===== config.mk =====
export PLATFORM = ihp-sg13g2
export DESIGN_NAME = key_scan_ctrl
export DESIGN_NICKNAME = d
export VERILOG_FILES = /design/src/rtl/key_scan_ctrl.sv
export SDC_FILE = /design/constraint.sdc
export NUM_CORES = 1
export LEC_CHECK = 0
export BUFFER_PORTS_ARGS = -buffer_cell sg13g2_buf_2
export CORE_UTILIZATION = 25
export DETAILED_ROUTE_END_ITERATION = 8
export GPL_TIMING_DRIVEN = 0
export PLACE_DENSITY = 0.5
export SYNTH_ARGS = -nofsm -noshare
export SYNTH_HDL_FRONTEND = slang
export SYNTH_SLANG_ARGS = --single-unit

===== constraint.sdc =====
create_clock -name clk -period 3.05 [get_ports clk]
set_input_delay 0.1525 -clock clk [delete_from_list [all_inputs] [get_ports clk]]
set_output_delay 0.1525 -clock clk [all_outputs]
set_load 0.01 [all_outputs]

===== src/rtl/key_scan_ctrl.sv =====
// key_scan_ctrl: round-robin debounce of NKEYS active-low buttons feeding an event FIFO.
// Optional build macro KEY_REPEAT_EN adds auto-repeat events for held keys.
module key_scan_ctrl #(
  parameter int NKEYS      = 4,
  parameter int PRESC      = 50000,
  parameter int DEB_TICKS  = 8,
  parameter int FIFO_DEPTH = 4,
  parameter int REP_DELAY  = 500,
  parameter int REP_RATE   = 100
) (
  input  logic                     clk,
  input  logic                     rst,
  input  logic [NKEYS-1:0]         btn,
  output logic [NKEYS-1:0]         state,
  output logic                     ev_valid,
  input  logic                     ev_ready,
  output logic [$clog2(NKEYS)-1:0] ev_key,
  output logic                     ev_press,
  output logic                     ev_rep,
  output logic                     overflow,
  input  logic                     ovf_clr
);

  localparam int KW = $clog2(NKEYS);
  localparam int PW = $clog2(PRESC);
  localparam int CW = $clog2(DEB_TICKS + 1);
  localparam int AW = $clog2(FIFO_DEPTH);

  if (NKEYS < 2 || NKEYS > 16 || PRESC < 2 ||
      DEB_TICKS < 1 || DEB_TICKS > 255 ||
      FIFO_DEPTH < 2 ||
      (FIFO_DEPTH & (FIFO_DEPTH - 1)) != 0 ||
      REP_DELAY < 1 || REP_RATE < 1) begin : g_bad_param
    $error("key_scan_ctrl: illegal parameter set");
  end

  typedef enum logic {
    S_IDLE,
    S_SCAN
  } st_t;

  typedef struct packed {
    logic          rep;
    logic          press;
    logic [KW-1:0] key;
  } ev_t;

  logic [NKEYS-1:0] r_s1;
  logic [NKEYS-1:0] r_s2;
  logic [PW-1:0]    r_pc;
  st_t              r_st;
  st_t              w_st_nxt;
  logic [KW-1:0]    r_idx;
  logic [KW-1:0]    w_idx_nxt;
  logic             w_tick;
  logic             w_last;
  logic             w_scan;

  logic [NKEYS-1:0] r_state;
  logic [CW-1:0]    r_cnt [NKEYS];
  logic             w_sk;
  logic             w_st;
  logic [CW-1:0]    w_ck;
  logic [CW-1:0]    w_cnt_nxt;
  logic             w_tog;
  logic             w_rpush;
  logic             w_push_req;
  ev_t              w_ev;

  ev_t              r_mem [FIFO_DEPTH];
  logic [AW:0]      r_wp;
  logic [AW:0]      r_rp;
  logic             r_ovf;
  logic             w_empty;
  logic             w_full;
  logic             w_pop;
  logic             w_wr;
  logic             w_drop;
  ev_t              w_head;

  always_ff @(posedge clk or posedge rst) begin
    if (rst) begin
      r_s1 <= '0;
      r_s2 <= '0;
    end else begin
      r_s1 <= ~btn;
      r_s2 <= r_s1;
    end
  end

  assign w_tick = (r_pc == PW'(PRESC - 1));

  always_ff @(posedge clk or posedge rst) begin
    if (rst) begin
      r_pc <= '0;
    end else if (w_tick) begin
      r_pc <= '0;
    end else begin
      r_pc <= r_pc + 1'b1;
    end
  end

  assign w_last = (r_idx == KW'(NKEYS - 1));

  // A tick landing on the last key restarts the scan so no tick is lost.
  always_comb begin
    w_st_nxt  = r_st;
    w_idx_nxt = r_idx;
    w_scan    = 1'b0;
    case (r_st)
      S_IDLE: begin
        w_idx_nxt = '0;
        if (w_tick) begin
          w_st_nxt = S_SCAN;
        end
      end
      S_SCAN: begin
        w_scan = 1'b1;
        if (w_last) begin
          w_idx_nxt = '0;
          w_st_nxt  = w_tick ? S_SCAN : S_IDLE;
        end else begin
          w_idx_nxt = r_idx + 1'b1;
        end
      end
      default: begin
        w_st_nxt  = S_IDLE;
        w_idx_nxt = '0;
      end
    endcase
  end

  always_ff @(posedge clk or posedge rst) begin
    if (rst) begin
      r_st  <= S_IDLE;
      r_idx <= '0;
    end else begin
      r_st  <= w_st_nxt;
      r_idx <= w_idx_nxt;
    end
  end

  assign w_sk = r_s2[r_idx];
  assign w_st = r_state[r_idx];
  assign w_ck = r_cnt[r_idx];

  always_comb begin
    w_cnt_nxt = '0;
    w_tog     = 1'b0;
    if (w_sk != w_st) begin
      if (w_ck == CW'(DEB_TICKS - 1)) begin
        w_tog = 1'b1;
      end else begin
        w_cnt_nxt = w_ck + 1'b1;
      end
    end
  end

  always_ff @(posedge clk or posedge rst) begin
    if (rst) begin
      r_state <= '0;
      for (int i = 0; i < NKEYS; i++) begin
        r_cnt[i] <= '0;
      end
    end else if (w_scan) begin
      r_cnt[r_idx] <= w_cnt_nxt;
      if (w_tog) begin
        r_state[r_idx] <= ~w_st;
      end
    end
  end

`ifdef KEY_REPEAT_EN
  localparam int RMAX = (REP_DELAY > REP_RATE) ? REP_DELAY : REP_RATE;
  localparam int RW   = $clog2(RMAX + 1);

  logic [RW-1:0]    r_rcnt [NKEYS];
  logic [NKEYS-1:0] r_ron;
  logic [RW-1:0]    w_rcnt_nxt;
  logic             w_ron_nxt;

  // r_ron marks that the first repeat fired; later repeats use REP_RATE.
  always_comb begin
    w_rcnt_nxt = '0;
    w_ron_nxt  = 1'b0;
    w_rpush    = 1'b0;
    if (w_st && (w_sk == w_st) && (w_ck == '0)) begin
      w_rcnt_nxt = r_rcnt[r_idx] + 1'b1;
      w_ron_nxt  = r_ron[r_idx];
      if (r_ron[r_idx] ? (w_rcnt_nxt == RW'(REP_RATE))
                       : (w_rcnt_nxt == RW'(REP_DELAY))) begin
        w_rpush    = 1'b1;
        w_rcnt_nxt = '0;
        w_ron_nxt  = 1'b1;
      end
    end
  end

  always_ff @(posedge clk or posedge rst) begin
    if (rst) begin
      r_ron <= '0;
      for (int i = 0; i < NKEYS; i++) begin
        r_rcnt[i] <= '0;
      end
    end else if (w_scan) begin
      r_rcnt[r_idx] <= w_rcnt_nxt;
      r_ron[r_idx]  <= w_ron_nxt;
    end
  end
`else
  assign w_rpush = 1'b0;
`endif

  assign w_push_req = w_scan & (w_tog | w_rpush);

  always_comb begin
    w_ev       = '0;
    w_ev.key   = r_idx;
    w_ev.press = w_tog ? ~w_st : 1'b1;
    w_ev.rep   = ~w_tog;
  end

  assign w_empty = (r_wp == r_rp);
  assign w_full  = (r_wp[AW] != r_rp[AW]) &&
                   (r_wp[AW-1:0] == r_rp[AW-1:0]);
  assign w_pop   = ~w_empty & ev_ready;
  assign w_wr    = w_push_req & (~w_full | w_pop);
  assign w_drop  = w_push_req & ~w_wr;

  always_ff @(posedge clk or posedge rst) begin
    if (rst) begin
      r_wp  <= '0;
      r_rp  <= '0;
      r_ovf <= 1'b0;
      for (int i = 0; i < FIFO_DEPTH; i++) begin
        r_mem[i] <= '0;
      end
    end else begin
      if (w_wr) begin
        r_mem[r_wp[AW-1:0]] <= w_ev;
        r_wp                <= r_wp + 1'b1;
      end
      if (w_pop) begin
        r_rp <= r_rp + 1'b1;
      end
      if (w_drop) begin
        r_ovf <= 1'b1;
      end else if (ovf_clr) begin
        r_ovf <= 1'b0;
      end
    end
  end

  assign w_head   = r_mem[r_rp[AW-1:0]];
  assign state    = r_state;
  assign overflow = r_ovf;
  assign ev_valid = ~w_empty;
  assign ev_key   = w_empty ? '0 : w_head.key;
  assign ev_press = w_empty ? 1'b0 : w_head.press;
  assign ev_rep   = w_empty ? 1'b0 : w_head.rep;

endmodule

==> results of run 1 <==
[area by class of cell]
cell class                 instances  area [um^2]
inverter                          17        92.53
timing repair buffer              39        359.3
sequential                        70         3429
clock inverter                    10        54.43
buffer                            11        141.5
clock buffer                      17        749.3
multi-input combinational        155         2077
fill                            1432        15390
[metal layers]
layer / vias up / track usage
Metal5: - / 0
Metal4: 0 / 0
Metal3: 11 / 0.06535
Metal2: 943 / 0.08702
Metal1: 1058 / -
[logic make-up (layout without fill, tap and decap cells)]
family,after synthesis,count (layout),synth area share
buffers and inverters,28,94,0.04077
xor gates and xnor gates,27,27,0.06827
and+or+nand+nor,79,79,0.1255
AOI/OAI and AO/OA,14,14,0.02276
DFF,70,70,0.5973
muxes,35,35,0.1454
[Yosys cell counts (2+ instances only)]
master	count
o21ai_1	5
xnor2_1	21
mux4_1	10
xor2_1	6
nor2_1	16
nand2_1	18
and4_2	2
dfrbpq_1	70
nand3_1	9
nor3_1	2
nor2b_1	8
nand4_1	7
and4_1	3
and3_1	2
mux2_1	25
and2_1	9
inv_1	17
buf_1	8
a21oi_1	8
[worst max-delay path, cell delays in order, from the launching register on]
cell      delay, ns
dfrbpq_1       0.17
buf_4          0.09
buf_1          0.27
mux4_1         0.25
xnor2_1        0.19
nor4_2         0.22
buf_8          0.14
buf_1          0.15
and4_2         0.27
mux2_1         0.18
[through the flow]
| step | hold slack [ns] | worst slack (ns) | util |
|---|---|---|---|
| floorplan | 0.1836 | 1.469 | - |
| finish | 0.07849 | 0.9885 | 0.3097 |
| CTS | 0.06244 | 0.9577 | 0.3097 |
| detailed placement | 0.1848 | 0.9637 | 0.2700 |
| global route | 0.07536 | 0.8013 | 0.3097 |
| global placement | 0.1858 | 0.9191 | 0.2645 |
[state kept, by name, summed over array words and instances, names as in the netlist]
register  count
r_pc         16
overflow      1
r_mem        16
r_s1          4
state         4
r_rp          3
r_s2          4
r_wp          3
r_idx         2
r_st          1
r_cnt        16
[path summary, 6_finish.rpt]
kind | from | end
worst max register to register | r_idx[1]$_DFF_PP0_ | r_mem[8]$_DFFE_PP0P_
worst min register to register | r_s1[1]$_DFF_PP0_ | r_s2[1]$_DFF_PP0_
min in group asynchronous | rst | state[2]$_DFFE_PP0P_
worst max-delay path | r_idx[1]$_DFF_PP0_ | r_mem[8]$_DFFE_PP0P_
max in group asynchronous | rst | state[1]$_DFFE_PP0P_
worst min-delay path | ev_ready | r_rp[0]$_DFFE_PP0P_
[repair_timing]
item	CTS	global route
gates resized for setup	0	0
hold buffers	5	0
endpoints found under the hold margin	5	0
[power by group through the flow]
| stage | combinational (uW) | sequential, uW | clock [uW] |
|---|---|---|---|
| 2_1_floorplan | 10.7 | 1250 | 0 |
| 3_3_place_gp | 18.1 | 1250 | 0 |
| 3_5_place_dp | 22.4 | 1250 | 0 |
| 4_1_cts | 26.7 | 1240 | 1130 |
| 5_1_grt | 28.9 | 1240 | 1170 |
| 6_report | 25.6 | 1240 | 1120 |
==> results.md, run 1 <==
- Status: complete, but fails checks
- Failing checks: fanout limit
- Vert. Die Dim: 186.5 um
- Finished Cell Area: 6904 um^2
- Avg Cell Area, Syn: 22.69 um^2
- Post-DRT Antenna Nets: 0
- Area contributors post-synth: dfrbpq_1 60%, mux2_1 7.9%, mux4_1 6.6%
- Initial antenna violation count: 0
- I/O Buffers: 17
- Total track usage: 0.03761
- Non-Filler Instances: 319
- Synth warnings: 1
- Gr ovfl total: 0
- Sink Count: 70
- Synthesized area: 5741 um^2
- Max-fanout violation count: 1
- R2r worst-path depth: 9
- Most frequent cells in the layout: 70 x dfrbpq_1, 27 x inv_1, 25 x buf_1, 25 x mux2_1, 21 x xnor2_1
- Max IR drop VDD: 0.007751 V
- CTS tree: built
- Clk pwr share: 0.469
- Final Max Slew Viols: 0
- Synth Flop Type: dfrbpq_1
- Rel. slew slack: 0.7557
- Core area: 22290 um^2
- Fmax: 485.1 MHz
- Vias in the first global route: 2198
- Die Wd: 186.5 um
- First-pass GRT wire length: 14370 um
- Worst EP required: 3.22 ns
- RSZ-0062 raised after global routing: false
- Well Taps: 0
- Dpl hpwl: 6130 um
- Least-Margin Pin Slew: 0.6126 ns
- Ports: 18
- Netlist cell types: 26
- DR WL Metal3: 4215 um
- Hold Vio Cnt, Final: 0
- Vias/cell: 6.307
- Crit end category: register
- Drt total wl: 8742 um
- Crit path launch type: register
- CP Class: reg2reg
- Placed cell areas: 6018 um^2
- WL per Instance: 27.40 um
- Switching fraction of total power: 0.1426
- Root Buffer: buf_8
- CP max FO: 8
- Layout net count: 319
- Site row count: 39
- Skew final: 0.006903 ns
- Commonest non-fill, non-tap cell in the layout: dfrbpq_1
- Die area: 34800 um^2
- Metal4 wire len: 75 um
- Drt first-iter violations: 93
- Int Power: 2041 uW
- Max Root-Sink Buffers: 2
- Flop2flop setup slack: 0.99 ns
- DR DRC count: 0
- Max Cap Viol: 0
- Logic gate share of total power: 0.011
- Synth area leader: dfrbpq_1
- Data arrival, critical path: 2.23 ns
- Metal2 wire length: 4451 um
- Vias: 2012
- Total Neg Setup Slack: 0 ns
- Sw power: 339.5 uW
- Final setup viols: 0
- Placed Instances: 287
- Power per cell area: 344.9 nW/um^2
- Max layer used: Metal4
- Final Cycle Share: 0.6759
- Register share of total power: 0.520
- Cts bufs inserted: 17
- Worst hold stages: 3
- Syn_nets: 261
- Sequential share of the synthesized area: 0.5973
- Clock Pin Slew Worst Setup and Hold Paths: 0.03 ns
- Gpl congestion: 0.4630
- H-tree depth: 4
- Share of the synthesized area in the top cell type: 0.5973
- # Post-CTS Setup Buffers: 0
- Synthesized flop and latch total: 70
- Latest clock arrival within the worst-skew pair: 0.29 ns
- HP Class: in2reg
- Share of cells above drive strength 1: 0.1254
- Starting density of the core: 0.2575
- Syn Inst Count: 253
- Antenna cells: 0
- Min cycle time layout: 2.061 ns
- Layout area overhead: 20.26%
- Pleak: 1.007 uW
- Detailed Routing Iterations Pass 1: 4
- Pin count of the biggest net entering global routing: 17
- Total power draw: 2381 uW
Power figures use the tool's default switching activity.
==> inputs of run 2 (changes only) <==
- clock period: 3.05 -> 2.12 ns (I/O delays scaled with it)
==> run 2 against run 1 <==
  * The run still ends with fanout limit unresolved
  * Global-route usage is the same
  * Clock-buffer cell count is the same
  * First-iteration DRC count shrank 1.1%
  * Sequential share of layout area is essentially flat
  * Via count shrank 0.20%
  * Worst hold slack lost 0.046 ns
  * Critical path type unchanged
  * Largest power group unchanged
==> results.md, run 2 (synthesis gave the netlist of run 1 again) <==
- Cts bufs inserted: 17
- Critical path's top delay family: buffers and inverters
- Core area: 22290 um^2
- Antenna cells: 0
- Failing checks: fanout limit
- Clock Pin Slew Worst Setup and Hold Paths: 0.03 ns
- Data arrival, critical path: 2.10 ns
- Crit-path slowest cell: and4_2
- Well Taps: 0
- Least-Margin Pin Slew: 0.6126 ns
- Most frequent cells in the layout: 70 x dfrbpq_1, 27 x inv_1, 25 x mux2_1
- Worst EP required: 2.29 ns
- Flop2flop setup slack: 0.19 ns
- Non-Filler Instances: 319
- CP max FO: 8
- Worst Hold Path EP: r_rp[0]$_DFFE_PP0P_
- R2R Path Start: r_idx[1]$_DFF_PP0_
- Detailed Routing Iterations Pass 1: 4
- HP Class: in2reg
- Skew final: 0.007147 ns
- Max IR drop VDD: 0.01115 V
- Site row count: 39
- CP max stage delay: 0.27 ns
- Starting density of the core: 0.2575
- Buf/Inv on CP: 4
- Share of cells above drive strength 1: 0.1285
- Crit end category: register
- Max Cap Viol: 0
- R2r worst-path depth: 9
- Hold wc startpoint: ev_ready
- Sink Count: 70
- Metal4 wire len: 75 um
- Vias in the first global route: 2198
- Max-fanout violation count: 1
- Worst hold stages: 3
- Hold slack: 0.03199 ns
- Gpl congestion: 0.4630
- CTS tree: built
- Power per cell area: 496.2 nW/um^2
- Initial antenna violation count: 0
- Vias: 2008
- I/O Buffers: 17
- Regs by FF count: r_cnt x16, r_mem x16, r_pc x16
- Final Max Slew Viols: 0
- Commonest non-fill, non-tap cell in the layout: dfrbpq_1
- Total Neg Setup Slack: 0 ns
- Latest clock arrival within the worst-skew pair: 0.29 ns
- Total track usage: 0.03761
- Status: complete, but fails checks
- Metal2 wire length: 4454 um
- CP Class: reg2reg
- Layout area overhead: 20.29%
- DR DRC count: 0
- DR WL Metal3: 4220 um
- Pin count of the biggest net entering global routing: 17
- Pleak: 1.007 uW
- Vias/cell: 6.295
- Post-DRT Antenna Nets: 0
- Ports: 18
- Final setup viols: 0
- Reg-to-Reg End: r_mem[8]$_DFFE_PP0P_
- Fmax: 517.7 MHz
- Vert. Die Dim: 186.5 um
- Max Root-Sink Buffers: 2
- Final Cycle Share: 0.9111
- Crit path launch type: register
- WL per Instance: 27.43 um
- H-tree depth: 4
- Drt total wl: 8750 um
- Gr ovfl total: 0
- Total power draw: 3427 uW
- Dpl hpwl: 6130 um
- RSZ-0062 raised after global routing: false
- Min cycle time layout: 1.932 ns
- Layout net count: 319
- First-pass GRT wire length: 14370 um
- Die Wd: 186.5 um
- Rel. slew slack: 0.7557
- Hold Vio Cnt, Final: 0
- Placed Instances: 287
- Drt first-iter violations: 92
- CP cell instances: buf_4 > buf_2 > mux4_1 > xnor2_1 > nor4_2 > buf_8 > buf_1 > and4_2 > mux2_1
- Die area: 34800 um^2
- Root Buffer: buf_8
==> run 2: power breakdown <==
part,internal (uW),total [uW],switching [uW]
logic,13.1,36.8,23.7
clock network,1140,1610,465
registers,1780,1780,0.855
total,2940,3430,489
==> run 2: how the worst max path moves through the flow <==
stage                                 to  slack [ns]  cells after the start               start
floorplan           overflow$_DFFE_PP0P_        0.59                      1                 rst
global placement    state[2]$_DFFE_PP0P_        0.04                      2                 rst
detailed placement  r_mem[4]$_DFFE_PP0P_        0.03                      9  r_idx[1]$_DFF_PP0_
CTS                 r_mem[8]$_DFFE_PP0P_        0.03                      9  r_idx[1]$_DFF_PP0_
global route        r_mem[4]$_DFFE_PP0P_       0.003                      9  r_idx[1]$_DFF_PP0_
finish              r_mem[8]$_DFFE_PP0P_        0.19                      9  r_idx[1]$_DFF_PP0_
==> run 2: through the flow <==
step	setup WS [ns]	util	cell area (um^2)
floorplan	0.5851	-	5741
global placement	0.03556	0.2645	5895
detailed placement	0.03367	0.2700	6018
CTS	0.02770	0.3097	6904
global route	0.003200	0.3098	6906
finish	0.1885	0.3098	6906
==> run 2: layout make-up <==
class,instances,area [um^2]
clock inverters,10,54.43
flip-flops and latches,70,3429
plain buffers,11,141.5
multi-input cells,155,2077
fillers,1432,15380
repair buffers,39,361.1
clock buffers,17,749.3
inverters,17,92.53
==> run 2: layer usage <==
metal,GRT usage,vias up,part of all wire
Metal1,-,1058,-
Metal2,0.08702,939,0.51
Metal3,0.06535,11,0.48
Metal4,0,0,0.0086
Metal5,0,-,0
==> run 2: worst register-to-register path: cells and delay by family, from the launching register on <==
family | cells | stage delay (ns)
muxes | 2 | 0.40
buffers and inverters | 4 | 0.55
DFF | 1 | 0.17
xor gates and xnor gates | 1 | 0.19
and+or+nand+nor | 2 | 0.49
==> run 2: timing repair <==
item / in CTS / in global routing
gates resized for setup: 0 / 1
endpoints found under the hold margin: 5 / 0
setup endpoints to repair: 0 / 6
hold buffers: 5 / 0
setup buffers: 0 / 0
==> inputs of run 3 (changes only) <==
- GPL_TIMING_DRIVEN: 0 -> default
==> run 3 against run 2 <==
  * Core utilization shrank 0.48 points
  * Combinational power shrank 1%
  * The run still ends with fanout limit unresolved
  * Largest power group unchanged
  * Clock power is essentially flat
  * Clock-buffer cell count is the same
  * Sequential power is essentially flat
  * Worst hold slack lost 0.010 ns
  * Critical endpoint is now r_mem[13]$_DFFE_PP0P_
  * Register-to-register slack gained 0.31 ns
  * Sequential share of layout area grew 0.78 points
  * Non-clock buffer count shrank 6
  * Final area shrank 1.6%
==> results.md, run 3 (synthesis gave the netlist of run 1 again) <==
- Status: complete, but fails checks
- Failing checks: fanout limit
- Share of cells above drive strength 1: 0.1182
- Rel. slew slack: 0.8567
- Ports: 18
- Metal2 wire length: 4252 um
- Gpl congestion: 0.4605
- HP Class: in2reg
- Max IR drop VDD: 0.004982 V
- Post-DRT Antenna Nets: 0
- Commonest non-fill, non-tap cell in the layout: dfrbpq_1
- CTS Hold Bufs: 5
- Vert. Die Dim: 186.5 um
- Pleak: 1.011 uW
- Metal4 wire len: 62 um
- Layout area overhead: 18.43%
- Drt first-iter violations: 78
- Crit end category: register
- First-pass GRT wire length: 14240 um
- Core area: 22290 um^2
- Power per cell area: 504.3 nW/um^2
- Fmax: 618.4 MHz
- Worst Setup SP: r_idx[1]$_DFF_PP0_
- Reg-to-Reg End: r_mem[13]$_DFFE_PP0P_
- CP Capture Point: r_mem[13]$_DFFE_PP0P_
- Post_cts resized: 0
- Vias/cell: 6.348
- Flop2flop setup slack: 0.50 ns
- Latest clock arrival within the worst-skew pair: 0.30 ns
- Clock Pin Slew Worst Setup and Hold Paths: 0.03 ns
- # Post-CTS Setup Buffers: 0
- Hold Vio Cnt, Final: 0
- DR WL Metal3: 4212 um
- Layout net count: 313
- I/O Buffers: 17
- Drt total wl: 8528 um
- Antenna cells: 0
- Final setup viols: 0
- CP cell instances: buf_1 > mux4_1 > nor4_2 > and4_1 > mux2_1
- Final Cycle Share: 0.7628
- Regs by FF count: r_cnt x16, r_mem x16, r_pc x16
- Starting density of the core: 0.2575
- Max Root-Sink Buffers: 2
- H-tree depth: 4
- Total Neg Setup Slack: 0 ns
- CP max stage delay: 0.31 ns
- WL per Instance: 27.25 um
- Site row count: 39
- Gr ovfl total: 0
- Vias in the first global route: 2201
- Die Wd: 186.5 um
- R2r worst-path depth: 5
- Max-fanout violation count: 1
- Detailed Routing Iterations Pass 1: 4
- Vias: 1987
- CTS tree: built
- Worst EP required: 2.29 ns
- Cts bufs inserted: 17
- Buf/Inv on CP: 1
- Least-Margin Pin Slew: 0.3594 ns
- Sink Count: 70
- Die area: 34800 um^2
- Most frequent cells in the layout: 70 x dfrbpq_1, 27 x inv_1, 25 x mux2_1
- CP max FO: 6
- Critical path's top delay family: simple AND/OR/NAND/NOR gates
- Skew final: 0.006970 ns
- Root Buffer: buf_8
- R2R Path Start: r_idx[1]$_DFF_PP0_
- Final Max Slew Viols: 0
- Worst path depth: 5
- Pin count of the biggest net entering global routing: 17
- Min cycle time layout: 1.617 ns
- Crit path launch type: register
- Total track usage: 0.03710
- CP Class: reg2reg
- Total power draw: 3428 uW
- DR DRC count: 0
- Dpl hpwl: 6227 um
- Data arrival, critical path: 1.79 ns
- Initial antenna violation count: 0
- RSZ-0062 raised after global routing: false
- Well Taps: 0
- Max Cap Viol: 0
- Crit-path slowest cell: dfrbpq_1
## run 3: cell types whose count changed in the layout (fill, tap and decap cells not counted), sizes merged
cell | before | now
buf | 62 | 56
## run 3: per-layer routing
metal | vias to the layer above | GRT usage | part of all wire
Metal1 | 1045 | - | -
Metal2 | 919 | 0.08290 | 0.50
Metal3 | 23 | 0.06677 | 0.49
Metal4 | 0 | 0 | 0.0073
Metal5 | - | 0 | 0
## run 3: how the worst min path moves through the flow
stage                      startpoint                  end  slack, ns  depth (start not counted)
floorplan                      btn[0]    r_s1[0]$_DFF_PP0_       0.16                          1
global placement    r_s1[1]$_DFF_PP0_    r_s2[1]$_DFF_PP0_       0.19                          0
detailed placement  r_s1[0]$_DFF_PP0_    r_s2[0]$_DFF_PP0_       0.18                          0
CTS                          ev_ready  r_rp[0]$_DFFE_PP0P_      0.005                          3
global route                 ev_ready  r_rp[0]$_DFFE_PP0P_       0.02                          3
finish                       ev_ready  r_rp[0]$_DFFE_PP0P_       0.02                          3
## run 3: cell type report
type	count	area (um^2)
Fill cell	1432	15490
Sequential cell	70	3429
Multi-Input combinational cell	155	2077
Clock buffer	17	749.3
Timing Repair Buffer	44	395.5
Inverter	17	92.53
Clock inverter	10	54.43
## run 3: metrics by stage
step,cell area (um^2),setup slack (ns),hold WS (ns),cells,util
after floorplan,5741,0.5851,0.1568,253,-
after global placement,5913,0.5423,0.1879,281,0.2653
after detailed placement,5913,0.5055,0.1842,281,0.2653
after CTS,6799,0.4866,0.005237,313,0.3050
after global routing,6799,0.3558,0.01656,313,0.3050
final,6799,0.5029,0.02190,313,0.3050
## run 3: worst min-delay path: cells and delay by family
family        cells  cell delay (ns)
buf+inv           1             0.08
simple gates      1             0.04
xor+xnor          1             0.05
## run 3: power breakdown
group | internal, uW | switching [uW]
Combinational | 13.6 | 22.8
Clock | 1140 | 467
Sequential | 1780 | 0.793
Total | 2940 | 490
